### src/rtl/btn_pkg.sv
// Register offsets and counter width shared by the button peripheral and its users.
package btn_pkg;

    localparam logic [1:0] BTN_REG_STATE = 2'd0;
    localparam logic [1:0] BTN_REG_RISE  = 2'd1;
    localparam logic [1:0] BTN_REG_FALL  = 2'd2;
    localparam logic [1:0] BTN_REG_CNT   = 2'd3;

    localparam int BTN_CNT_W = 16;

endpackage

### src/rtl/input_debouncer.sv
// Single-line synchronizer and debouncer: the stable level follows the synchronized
// input only after it has differed for DEBOUNCE_CYCLES consecutive cycles.
module input_debouncer #(
    parameter int DEBOUNCE_CYCLES = 50000
) (
    input  logic clk,
    input  logic rst_n,
    input  logic raw_i,
    output logic stable_o,
    output logic rise_o,
    output logic fall_o
);

    localparam int CW = $clog2(DEBOUNCE_CYCLES + 1);

    logic          meta;
    logic          sync;
    logic          stable;
    logic [CW-1:0] count;
    logic          settle;

    // The counter reaching DEBOUNCE_CYCLES this edge is the moment stable flips.
    assign settle = (sync != stable) && (count == CW'(DEBOUNCE_CYCLES - 1));

    always_ff @(posedge clk or negedge rst_n) begin
        if (!rst_n) begin
            meta   <= 1'b0;
            sync   <= 1'b0;
            stable <= 1'b0;
            count  <= '0;
        end else begin
            meta <= raw_i;
            sync <= meta;
            if (sync == stable) begin
                count <= '0;
            end else if (settle) begin
                stable <= sync;
                count  <= '0;
            end else begin
                count <= count + CW'(1);
            end
        end
    end

    assign stable_o = stable;
    assign rise_o   = settle & sync;
    assign fall_o   = settle & ~sync;

endmodule

### src/rtl/button_peripheral.sv
// Memory-mapped button input block: debounced state, sticky edge flags and a press
// counter exposed as four 32-bit registers with a combinational read path.
module button_peripheral
    import btn_pkg::*;
#(
    parameter int NUM_INPUTS      = 8,
    parameter int DEBOUNCE_CYCLES = 50000
) (
    input  logic                  clk,
    input  logic                  rst_n,
    input  logic                  rd_en_i,
    input  logic                  wr_en_i,
    input  logic [31:0]           addr_i,
    input  logic [31:0]           data_i,
    output logic [31:0]           data_o,
    input  logic [NUM_INPUTS-1:0] buttons_i
);

    logic [NUM_INPUTS-1:0] stable;
    logic [NUM_INPUTS-1:0] rise_ev;
    logic [NUM_INPUTS-1:0] fall_ev;
    logic [NUM_INPUTS-1:0] rise_flags;
    logic [NUM_INPUTS-1:0] fall_flags;
    logic [NUM_INPUTS-1:0] clear_mask;
    logic [BTN_CNT_W-1:0]  press_cnt;
    logic [BTN_CNT_W-1:0]  rise_total;
    logic [1:0]            sel;
    logic                  wr_rise;
    logic                  wr_fall;
    logic                  wr_cnt;
    logic                  unused_bits;

    for (genvar i = 0; i < NUM_INPUTS; i++) begin : g_line
        input_debouncer #(
            .DEBOUNCE_CYCLES(DEBOUNCE_CYCLES)
        ) u_debouncer (
            .clk      (clk),
            .rst_n    (rst_n),
            .raw_i    (buttons_i[i]),
            .stable_o (stable[i]),
            .rise_o   (rise_ev[i]),
            .fall_o   (fall_ev[i])
        );
    end

    assign sel         = addr_i[3:2];
    assign clear_mask  = data_i[NUM_INPUTS-1:0];
    assign wr_rise     = wr_en_i && (sel == BTN_REG_RISE);
    assign wr_fall     = wr_en_i && (sel == BTN_REG_FALL);
    assign wr_cnt      = wr_en_i && (sel == BTN_REG_CNT);
    assign unused_bits = ^{addr_i[31:4], addr_i[1:0], data_i};

    // Several lines can rise together, so the counter advances by their population count.
    always_comb begin
        rise_total = '0;
        for (int i = 0; i < NUM_INPUTS; i++) begin
            rise_total = rise_total + BTN_CNT_W'(rise_ev[i]);
        end
    end

    // Clear is applied before new events so a coincident edge always survives.
    always_ff @(posedge clk or negedge rst_n) begin
        if (!rst_n) begin
            rise_flags <= '0;
            fall_flags <= '0;
            press_cnt  <= '0;
        end else begin
            rise_flags <= (rise_flags & ~(wr_rise ? clear_mask : '0)) | rise_ev;
            fall_flags <= (fall_flags & ~(wr_fall ? clear_mask : '0)) | fall_ev;
            press_cnt  <= (wr_cnt ? '0 : press_cnt) + rise_total;
        end
    end

    always_comb begin
        data_o = 32'h0;
        if (rd_en_i) begin
            case (sel)
                BTN_REG_STATE: data_o = 32'(stable);
                BTN_REG_RISE:  data_o = 32'(rise_flags);
                BTN_REG_FALL:  data_o = 32'(fall_flags);
                default:       data_o = 32'(press_cnt);
            endcase
        end
    end

endmodule
### config.mk
export PLATFORM = asap7
export DESIGN_NAME = button_peripheral
export DESIGN_NICKNAME = d
export VERILOG_FILES = /design/src/rtl/btn_pkg.sv /design/src/rtl/input_debouncer.sv /design/src/rtl/button_peripheral.sv
export SDC_FILE = /design/constraint.sdc
export NUM_CORES = 1
export LEC_CHECK = 0
export ABC_AREA = 1
export BUFFER_PORTS_ARGS = -buffer_cell BUFx2_ASAP7_75t_R
export CAP_MARGIN = 30
export CORE_ASPECT_RATIO = 0.8
export CORE_MARGIN = 1
export CORE_UTILIZATION = 61
export CORNER = WC
export DETAILED_ROUTE_END_ITERATION = 8
export GPL_TIMING_DRIVEN = 0
export MAX_ROUTING_LAYER = M5
export PLACE_DENSITY_LB_ADDON = 0.05
export SLEW_MARGIN = 25
export SYNTH_ARGS = -nofsm -noshare
export SYNTH_HDL_FRONTEND = slang
export SYNTH_SLANG_ARGS = --single-unit
### constraint.sdc
# times in ps, capacitances in fF
create_clock -name clk -period 973 [get_ports clk]
set_input_delay 145.95 -clock clk [delete_from_list [all_inputs] [get_ports clk]]
set_output_delay 145.95 -clock clk [all_outputs]
set_load 1 [all_outputs]
* Word level (Yosys, flattened, before mapping) *
Cells that the tools add are included.

storage, ports and cells
  register bits = 184
  latch bits = 0
  RAM bits = 0
  memory bits (read-only) = 0
  input bits = 76
  output and inout port bits = 32
  word-level logic and storage cells = 157
  memories = 0

operators by class
  $add $sub $neg = 16
  multipliers = 0
  divide/modulo/power cells = 0
  $lt $le $gt $ge = 0
  equal/unequal tests = 27
  shift operators = 0
  mux-type cells = 21
  bitwise operators = 38
  reduce and logical (&&, ||, !) cells = 20

operators with widths
  operator                 number
  $mux W16                 17
  $add A16 B1 Y16 const B  8
  $eq A16 B16 Y1 const B   8
  $pmux W16 S3             1
  $mux W32                 1
  $add A16 B8 Y16          1
  $and A1 B1 Y1            16
  $and A8 B8 Y8            2
  $mux W8                  2
  $not A1 Y1               16
  $not A8 Y8               2
  $or A8 B8 Y8             2
  $reduce_and A2 Y1        8
  $logic_and A1 B1 Y1      11
  $add A7 B1 Y8            1
  $eq A1 B1 Y1             8
  $ne A1 B1 Y1             8
  $add A6 B1 Y7            1
  $add A5 B1 Y6            1
  $add A4 B1 Y5            1
  $add A3 B1 Y4            1
  $eq A2 B2 Y1 const B     2
  $add A2 B1 Y3            1
  $add A1 B1 Y2            1
  2 further kinds          2

* Depth between registers and ports, before layout *
Gate-level depths: netlist (run 1).

  depth after elaboration = 11
  depth in mapped cells = 21
  gate-level depth less buffers = 21

* Cells and area by module *
Synthesis (run 1) repeated with hierarchy kept, for this count alone.

unflattened totals
  cell total of the unflattened synthesis = 1322
  area total of the unflattened synthesis = 177.584 um^2

modules (own cells, without submodules)
  module             times used  cells an instance  area each (um^2)  sequential area each (um^2)
  input_debouncer    8           126                17.511            7.203
  button_peripheral  1           314                37.500            12.131

* Least setup slack after synthesis (run 1) *
No wires, ideal clock.

  path type = input port to flip-flop
  start point = in wr_en_i
  end point = reg press_cnt[10]
  library setup time = 34.3 ps
  arrival = 792.5 ps
  required time = 938.7 ps
  path slack = 146.2 ps
  stages on the path = 17
  path buffers = 1
  cell sequence = AND3x1 -> BUFx3 -> NOR2x1 -> INVx1 -> OAI21x1 -> AOI21x1 -> OAI21x1 -> AOI21x1 -> OAI21x1 -> AOI21x1 -> NOR2x1 -> MAJx2 -> FAx1 -> NOR2x1 -> OA21x2 -> AND3x1 -> XOR2x2

between the ends
  word-level cells in the longest chain between the ends = 3

ends and longest elaborated chain
  what                  RTL line                 text
  from (decl)           button_peripheral.sv:12  input logic wr_en_i,
  $logic_and A1 B1 Y1   button_peripheral.sv:50  assign wr_cnt = wr_en_i && (sel == BTN_REG_CNT);
  $mux W16              button_peripheral.sv:70  press_cnt <= (wr_cnt ? '0 : press_cnt) + rise_total;
  $add A16 B8 Y16       button_peripheral.sv:70
  to (signal assigned)  button_peripheral.sv:70
  to (decl)             button_peripheral.sv:25  logic [BTN_CNT_W-1:0] press_cnt;

No other way between the ends.
A chain may end at the register's enable or synchronous reset.

* Final worst setup path (run 1) *
  start point = reg g_line[0].u_debouncer.sync
  end point = reg press_cnt[14]

between the ends
  word-level cells in the longest chain between the ends = 11

ends and longest elaborated chain
  what                    RTL line                 text
  from (decl)             input_debouncer.sv:17    logic sync;
  from (signal assigned)  input_debouncer.sv:33    sync <= meta;
  $ne A1 B1 Y1            input_debouncer.sv:23    assign settle = (sync != stable) && (count == CW'(DEBOUNCE_CYCLES - 1));
  $logic_and A1 B1 Y1     input_debouncer.sv:23
  $and A1 B1 Y1 (*)       input_debouncer.sv:46    assign rise_o = settle & sync;
  $add A1 B1 Y2 (*)       button_peripheral.sv:57  rise_total = rise_total + BTN_CNT_W'(rise_ev[i]);
  $add A2 B1 Y3 (*)       button_peripheral.sv:57
  $add A3 B1 Y4 (*)       button_peripheral.sv:57
  $add A4 B1 Y5 (*)       button_peripheral.sv:57
  $add A5 B1 Y6 (*)       button_peripheral.sv:57
  $add A6 B1 Y7 (*)       button_peripheral.sv:57
  $add A7 B1 Y8 (*)       button_peripheral.sv:57
  $add A16 B8 Y16 (*)     button_peripheral.sv:70

Every way passes the cells marked *; elsewhere a longest branch is shown, timed or not.

==> results of run 1 <==
[per-stage QoR]
step | setup slack [ps] | cell area, um^2 | std cells | power [W] | utilization, %
after detailed placement | 58.7 | 175 | 1586 | 0.000137 | 68.0
after floorplan | 146 | 168 | 1441 | 0.000129 | -
after global placement | 61.3 | 174 | 1583 | 0.000136 | 67.4
final | 92.0 | 182 | 1618 | 0.000280 | 70.3
after global routing | 56.6 | 182 | 1618 | 0.000288 | 70.3
after CTS | 93.0 | 182 | 1618 | 0.000281 | 70.3
[power by group through the flow]
stage	clock network [W]	registers, W	logic (W)
global placement	0	0.000111	0.0000243
CTS	0.000146	0.000109	0.0000261
floorplan	0	0.000111	0.0000179
detailed placement	0	0.000111	0.0000261
finish	0.000145	0.000109	0.0000264
global route	0.000152	0.000109	0.0000280
[worst paths after layout]
check                                            from                               to  cells past startpoint
setup / recovery           g_line[0].u_debouncer.sync                    press_cnt[14]                     18
hold / removal                           buttons_i[4]       g_line[4].u_debouncer.meta                      1
setup reg to reg           g_line[0].u_debouncer.sync                    press_cnt[14]                     18
hold reg to reg            g_line[0].u_debouncer.meta       g_line[0].u_debouncer.sync                      1
max in group asynchronous                       rst_n  g_line[1].u_debouncer.count[14]                      3
min in group asynchronous                       rst_n  g_line[0].u_debouncer.count[11]                      1
[layout by cell type, fill, tap and decap left out, drive strengths merged]
| cell type | synthesis | routed |
|---|---|---|
| CKINVDC | 0 | 4 |
| TIEHI | 1 | 184 |
| TIELO | 1 | 16 |
| AOI211 | 1 | 1 |
| OAI22 | 1 | 1 |
| AND3 | 134 | 134 |
| OR3 | 28 | 28 |
| NAND3 | 17 | 17 |
| AND2 | 55 | 55 |
| AO21 | 48 | 48 |
| OR5 | 2 | 2 |
| BUF | 28 | 86 |
| INV | 254 | 263 |
| OR4 | 9 | 9 |
| AOI21 | 31 | 31 |
| OR2 | 1 | 1 |
| AO32 | 2 | 2 |
| AND5 | 20 | 20 |
| DFFASRHQN | 184 | 184 |
| NAND2 | 130 | 130 |
| MAJ | 4 | 4 |
| NOR3 | 6 | 6 |
| OAI21 | 33 | 33 |
| NOR2 | 126 | 126 |
| XOR2 | 17 | 17 |
| FA | 1 | 1 |
| XNOR2 | 6 | 6 |
| OA21 | 75 | 75 |
| AND4 | 28 | 28 |
[sequential cells by signal, indices dropped and copies added, names as in the netlist]
signal                       count
press_cnt                       16
g_line.u_debouncer.count       128
g_line.u_debouncer.stable_o      8
g_line.u_debouncer.sync          8
fall_flags                       8
g_line.u_debouncer.meta          8
rise_flags                       8
[layout make-up]
cell class	instances	area share (%)
multi-input cells	775	42.1
flip-flops and latches	184	38.4
inverters	254	6.22
tie cells	200	4.82
repair buffers	39	2.22
clock buffers	19	2.08
well taps	106	1.70
clock inverters	13	1.27
plain buffers	28	1.17
[critical path, stage by stage (launching register included)]
cell	delay, ps
DFFASRHQNx1	103
BUFx6f	42
XOR2x2	76
INVx5	31
NOR2x2	25
NAND3x2	24
OAI21x1	57
AOI21x1	42
OAI21x1	41
AOI21x1	38
OAI21x1	45
AOI21x1	24
NOR2x1	30
MAJx2	50
FAx1	39
NOR2x1	24
OA21x2	51
AND4x1	59
XOR2x1	35
[cell families after synthesis]
family                     count (synthesis)
and+or+nand+nor                          556
xor gates and xnor gates                  23
buffers and inverters                    282
DFF                                      184
AOI/OAI and AO/OA                        191
adders and majority gates                  5
other                                      2
[metal layers]
metal | part of all wire [%] | global-route usage (%)
M7 | 0 | -
M6 | 0 | -
M5 | 1.3 | 1.71
M4 | 8.9 | 2.59
M3 | 50 | 21.7
M2 | 40 | 25.8
==> summary.md, run 1 <==
| Metric | Value |
|---|---|
| Status | `complete, no violations` |
| Routed length on M4 | `approximately 250 um` |
| Post-CTS setup buffers | `0` |
| Vias in the first global route | `9,903` |
| Gpl congestion | `0.615` |
| H-tree depth | `4` |
| Max_slew headroom | `around two fifths` |
| Leak | `about 1900 nW` |
| Clock tree buffer depth | `2` |
| Crit path launch type | `flip-flop` |
| Synth top area cells | `DFFASRHQNx1, AND3x1, NAND2x1` |
| # setup viols final | `0` |
| Syn Inst Count | `1,243` |
| Worst Hold Class | `input port to flip-flop` |
| Full die area | `~330 um^2` |
| Ys Warns | `1` |
| Clock sink total | `roughly 180` |
| Gate power share | `about a tenth` |
| Final net count | `between 1,500 and 2,000` |
| Req. time, crit path | `1068 ps` |
| Max cap viols | `0` |
| WS Path Type | `flip-flop to flip-flop` |
| First-pass GRT wire length | `4620 um` |
| WL M2 | `around 1100 um` |
| Switching power | `between 0.00009 and 0.0001 W` |
| Worst Skew | `around 9.5 ps` |
| Simple-Gate Fraction of Synth Area | `approximately 33%` |
| Final period util | `between 90% and 100%` |
| Xor and xnor area share after synthesis | `under 10%` |
| DR WL/cell | `around 1.7 um` |
| Area of the multi-input gates | `about 76 um^2` |
| Synth Cell Area | `~160 um^2` |
| Num rows | `53` |
| FF+latch count, synth | `around 180` |
| Share of layout cells above drive strength 1 | `17.7%` |
| Cell accounting for the most synthesized area | `DFFASRHQNx1` |
| Cell Pwr Density | `roughly 1500 nW/um^2` |
| Register area | `about 70 um^2` |
| Clk slew on worst S/H paths | `roughly 29 ps` |
| Adder-Cell Fraction of Synth Area | `less than 1%` |
| Final wirelength | `between 2000 and 3000 um` |
| Most instantiated cells after synthesis | `INVx1, DFFASRHQNx1, AND3x1, NAND2x1, NOR2x1` |
| Overall routing resource usage | `between 10% and 20%` |
| DRC viols | `0` |
| Post_cts resized | `0` |
| Fill cells | `1,417` |
| Core ar. | `about 260 um^2` |
| Die X | `20.1 um` |
| Flop-to-flop setup slack | `92 ps` |
| Starting Density | `61.9%` |
| CP max FO | `8` |
| Hold buffers post-CTS | `0` |
| Seq pwr share | `around two fifths` |
| Via count | `11,000` |
| WL M3 | `between 1000 and 1500 um` |
| Vias/cell | `about 6.8` |
| Remaining global-route overflow | `0` |
| Most frequent cell after synthesis | `INVx1` |
| Post-DRT Antenna Nets | `0` |
| Worst-Skew Late Latency | `approximately 130 ps` |
| Register area share after synthesis | `a little over two fifths` |
| Tmin final | `between 800 and 900 ps` |
| Diode count | `0` |
| Crit path DAT | `976 ps` |
| Compound-Gate Fraction of Synth Area | `12.5%` |
| I/O pins | `~110` |
| Largest net degree at the start of global routing | `56` |
| CTS Buf Count | `17` |
| Largest family of logic cells by synthesized area | `simple AND/OR/NAND/NOR gates` |
| CP Capture Type | `flip-flop` |
| Top-area cell type share of the netlist area | `a little over two fifths` |
| Sw frac | `between 30% and 40%` |
| Synth-to-layout area growth | `13.7%` |
| Final Max Slew Viols | `0` |
| Root Driver | `BUFx4` |
| Port Buf Inserts | `36` |
| DR iter-0 viols | `266` |
| Pre-antenna DRT Iters | `4` |
| Worst slew pin tran | `between 150 and 200 ps` |
| CTS tree | `done` |
| HPWL Detailed | `~2100 um` |
| Fin. Hold Viols | `0` |
| Min Hold Slack | `between 15 and 20 ps` |
| Clock network power share | `between 50% and 60%` |
| DIE HEIGHT | `approximately 16 um` |
| Setup tns final | `0 ps` |
| Ys async rst share | `100%` |
| Average size of a mapped cell | `0.128 um^2` |
| Main synth FF type | `DFFASRHQNx1` |
| Internal power | `approximately 0.00019 W` |
| Netlist cell types | `39` |
| Achievable Freq | `1140 MHz` |
| Peak supply drop | `approximately 0.91 mV` |
| RSZ-0062 raised after global routing | `no` |
No activity file was read; power rests on OpenSTA's default activity.
==> run 2: changes to the inputs <==
Settings changed: CORE_UTILIZATION 61 to 55.
Clock period 973 ps to 740 ps, I/O delays scaled along.
==> summary.md, run 2 (same netlist as run 1, synthesis figures left out) <==
| Metric | Value |
|---|---|
| Place WS | `-141 ps (-199 ps)` |
| Remaining global-route overflow | `0 (unchanged)` |
| Tmin final | `790 ps (-90.8 ps)` |
| DRC viols | `0 (unchanged)` |
| Cell Pwr Density | `1910 nW/um^2 (+24%)` |
| Core ar. | `287 um^2 (+11%)` |
| WL M2 | `1240 um (+10%)` |
| # setup viols final | `13 (+13)` |
| Fin. Hold Viols | `0 (unchanged)` |
| Crit path launch type | `flip-flop` |
| Most flop-heavy register | `g_line.u_debouncer.count` |
| CTS Buf Count | `17 (unchanged)` |
| First-pass GRT wire length | `4750 um (+2.9%)` |
| WL M3 | `1410 um (+0.86%)` |
| Num rows | `56 (+5.7%)` |
| CP max FO | `6 (-2)` |
| Post-DRT Antenna Nets | `0 (unchanged)` |
| Pre-antenna DRT Iters | `5 (+1)` |
| Max stage delay on crit path | `121 ps (+19 ps)` |
| R2r endpoint | `press_cnt[8]` |
| Worst Hold Class | `input port to flip-flop` |
| Crit. Startpoint | `g_line[0].u_debouncer.count[12]` |
| Non-filler instance count after layout | `1,718 (+6.2%)` |
| Max reg flops | `128 (unchanged)` |
| Worst slew pin tran | `191 ps (+2.01 ps)` |
| CP Capture Type | `flip-flop` |
| CTS tree | `done` |
| Gpl congestion | `0.628 (+2.2%)` |
| Root Driver | `BUFx4` |
| WS Path Type | `flip-flop to flip-flop` |
| Clock sink total | `184 (unchanged)` |
| Vias in the first global route | `10,200 (+2.9%)` |
| Commonest non-fill, non-tap cells in the layout | `INVx1, DFFASRHQNx1, TIEHIx1` |
| Final Max Slew Viols | `0 (unchanged)` |
| Flop-to-flop setup slack | `-50 ps (-142 ps)` |
| Crit path cell chain | `BUFx3, NAND2x2, NOR2x1, NAND2x1, NOR3x2, NAND3x2, AOI21x1, OAI21x1, AOI21x1, OAI21x1, AOI21x1, NOR2x1, MAJx2, FAx1, NOR2x1, OA21x2, BUFx3, NAND2x1, XOR2x2` |
| Via count | `11,300 (+3.1%)` |
| Die X | `21.0 um (+4.8%)` |
| Share of layout cells above drive strength 1 | `23.8% (+6.1 points)` |
| Status | `finished, violations left` |
| I/O pins | `108 (unchanged)` |
| R2R Path Start | `g_line[0].u_debouncer.count[12]` |
| Worst Skew | `9.77 ps (+0.270 ps)` |
| Final wirelength | `2930 um (+4.4%)` |
| Layout Utilization | `66.0% (-4.3 points)` |
| Clock tree buffer depth | `2 (unchanged)` |
| Placed cell count | `1,592 (+0.38%)` |
| Port Buf Inserts | `36 (unchanged)` |
| Req. time, crit path | `835 ps (-233 ps)` |
| Full die area | `363 um^2 (+9.7%)` |
| Starting Density | `55.5% (-6.3 points)` |
| H-tree depth | `4 (unchanged)` |
| Worst-Skew Late Latency | `129 ps (about the same)` |
| Diode count | `0 (unchanged)` |
| Max_slew headroom | `40.4% (-0.63 points)` |
| Setup WS post-layout | `-50.2 ps (-142 ps)` |
| Achievable Freq | `1270 MHz (+11%)` |
| DR WL/cell | `1.71 um (-1.7%)` |
| Max cap viols | `0 (unchanged)` |
| Overall routing resource usage | `13.0% (-0.85 points)` |
| Cells on worst reg2reg path | `19 (+1)` |
| DIE HEIGHT | `17.2 um (+4.7%)` |
| Fill cells | `1,552 (+9.5%)` |
| Top routing layer in use | `M5` |
| Vias/cell | `6.60 (-2.9%)` |
| Largest net degree at the start of global routing | `57 (+1.8%)` |
| Clk slew on worst S/H paths | `27 ps (-2 ps)` |
| Critical path destination | `press_cnt[8]` |
| RSZ-0062 raised after global routing | `yes` |
| Final net count | `1,670 (+6.0%)` |
| Most common cell after layout, fill and taps aside | `INVx1` |
| Routed length on M4 | `224 um (-10%)` |
| Final period util | `107% (+16 points)` |
| Tot Pwr | `0.000362 W (+29%)` |
| DR iter-0 viols | `250 (-6.0%)` |
| Synth-to-layout area growth | `18.8%` |
| Failing checks | `setup timing` |
| Leak | `2100 nW (+8.7%)` |
| Peak supply drop | `1.02 mV (+12%)` |
| Crit path DAT | `885 ps (-91 ps)` |
| HPWL Detailed | `2120 um (-1.0%)` |
| Largest regs | `g_line.u_debouncer.count: 128 flops, press_cnt: 16 flops` |
| CP max stage cell | `DFFASRHQNx1` |
[run 2: changes by cell type in the layout (fill, tap and decap cells not counted), moves of 4 or more]
cell / delta
INVx4: +4
INVx1: -8
BUFx2: +80
INVx6: -6
NAND2x2: +4
INVx2: +7
NAND2x1: -4
AND3x1: -4
AND3x2: +4
BUFx3: +16
[run 2: cell type report]
cell class	count	area (um^2)	area share, %
plain buffers	27	1.98	1.05
clock buffers	20	3.69	1.94
clock inverters	12	2.54	1.34
inverters	254	11.4	6.03
multi-input cells	775	77.1	40.7
flip-flops and latches	184	69.8	36.8
well taps	112	3.27	1.72
tie cells	200	8.75	4.61
repair buffers	134	11.2	5.88
[run 2: what timing repair did]
action,in CTS,in global routing
endpoints found under the setup margin,15,14
cloned,0,0
hold buffers,9,7
hold endpoints to repair,49,7
setup buffers,39,40
pin swaps,50,53
resized for setup,12,19
[run 2: worst max-delay path, delay by kind of cell (launching register included)]
family          cells  cell delay [ps]
xor+xnor            1               48
fa+ha+maj           2               83
flops               1              121
compound gates      6              218
buf+inv             2               82
simple gates        8              202
[run 2: how the worst min path moves through the flow]
stage                               startpoint                    endpoint  slack [ps]  depth (start not counted)
floorplan           g_line[0].u_debouncer.meta  g_line[0].u_debouncer.sync          67                          1
global placement    g_line[0].u_debouncer.meta  g_line[0].u_debouncer.sync          68                          1
detailed placement  g_line[6].u_debouncer.meta  g_line[6].u_debouncer.sync          68                          1
CTS                               buttons_i[2]  g_line[2].u_debouncer.meta           2                          2
global route                      buttons_i[0]  g_line[0].u_debouncer.meta       0.009                          2
finish                            buttons_i[0]  g_line[0].u_debouncer.meta           9                          2
[run 2: power breakdown]
part,internal (W),leakage [nW],switching (W)
sequential,0.000139,349,0.00000319
clock,0.0000891,96.9,0.0000933
combinational,0.0000121,1650,0.0000229
[run 2: metrics by stage]
stage | instance area (um^2) | hold slack [ps] | setup TNS [ps]
2_1_floorplan | 168 | 67.2 | -218
3_3_place_gp | 174 | 67.5 | -1097
3_5_place_dp | 175 | 68.2 | -1197
4_1_cts | 186 | 1.73 | -533
5_1_grt | 190 | 0.00892 | -739
6_report | 190 | 9.24 | -386
[run 2: metal layers]
layer  global-route usage [%]  vias up
M7                          -        -
M6                          -        0
M5                       2.02        0
M4                       2.22       54
M3                       19.3      489
M2                       25.6     6318
M1                          -     4470
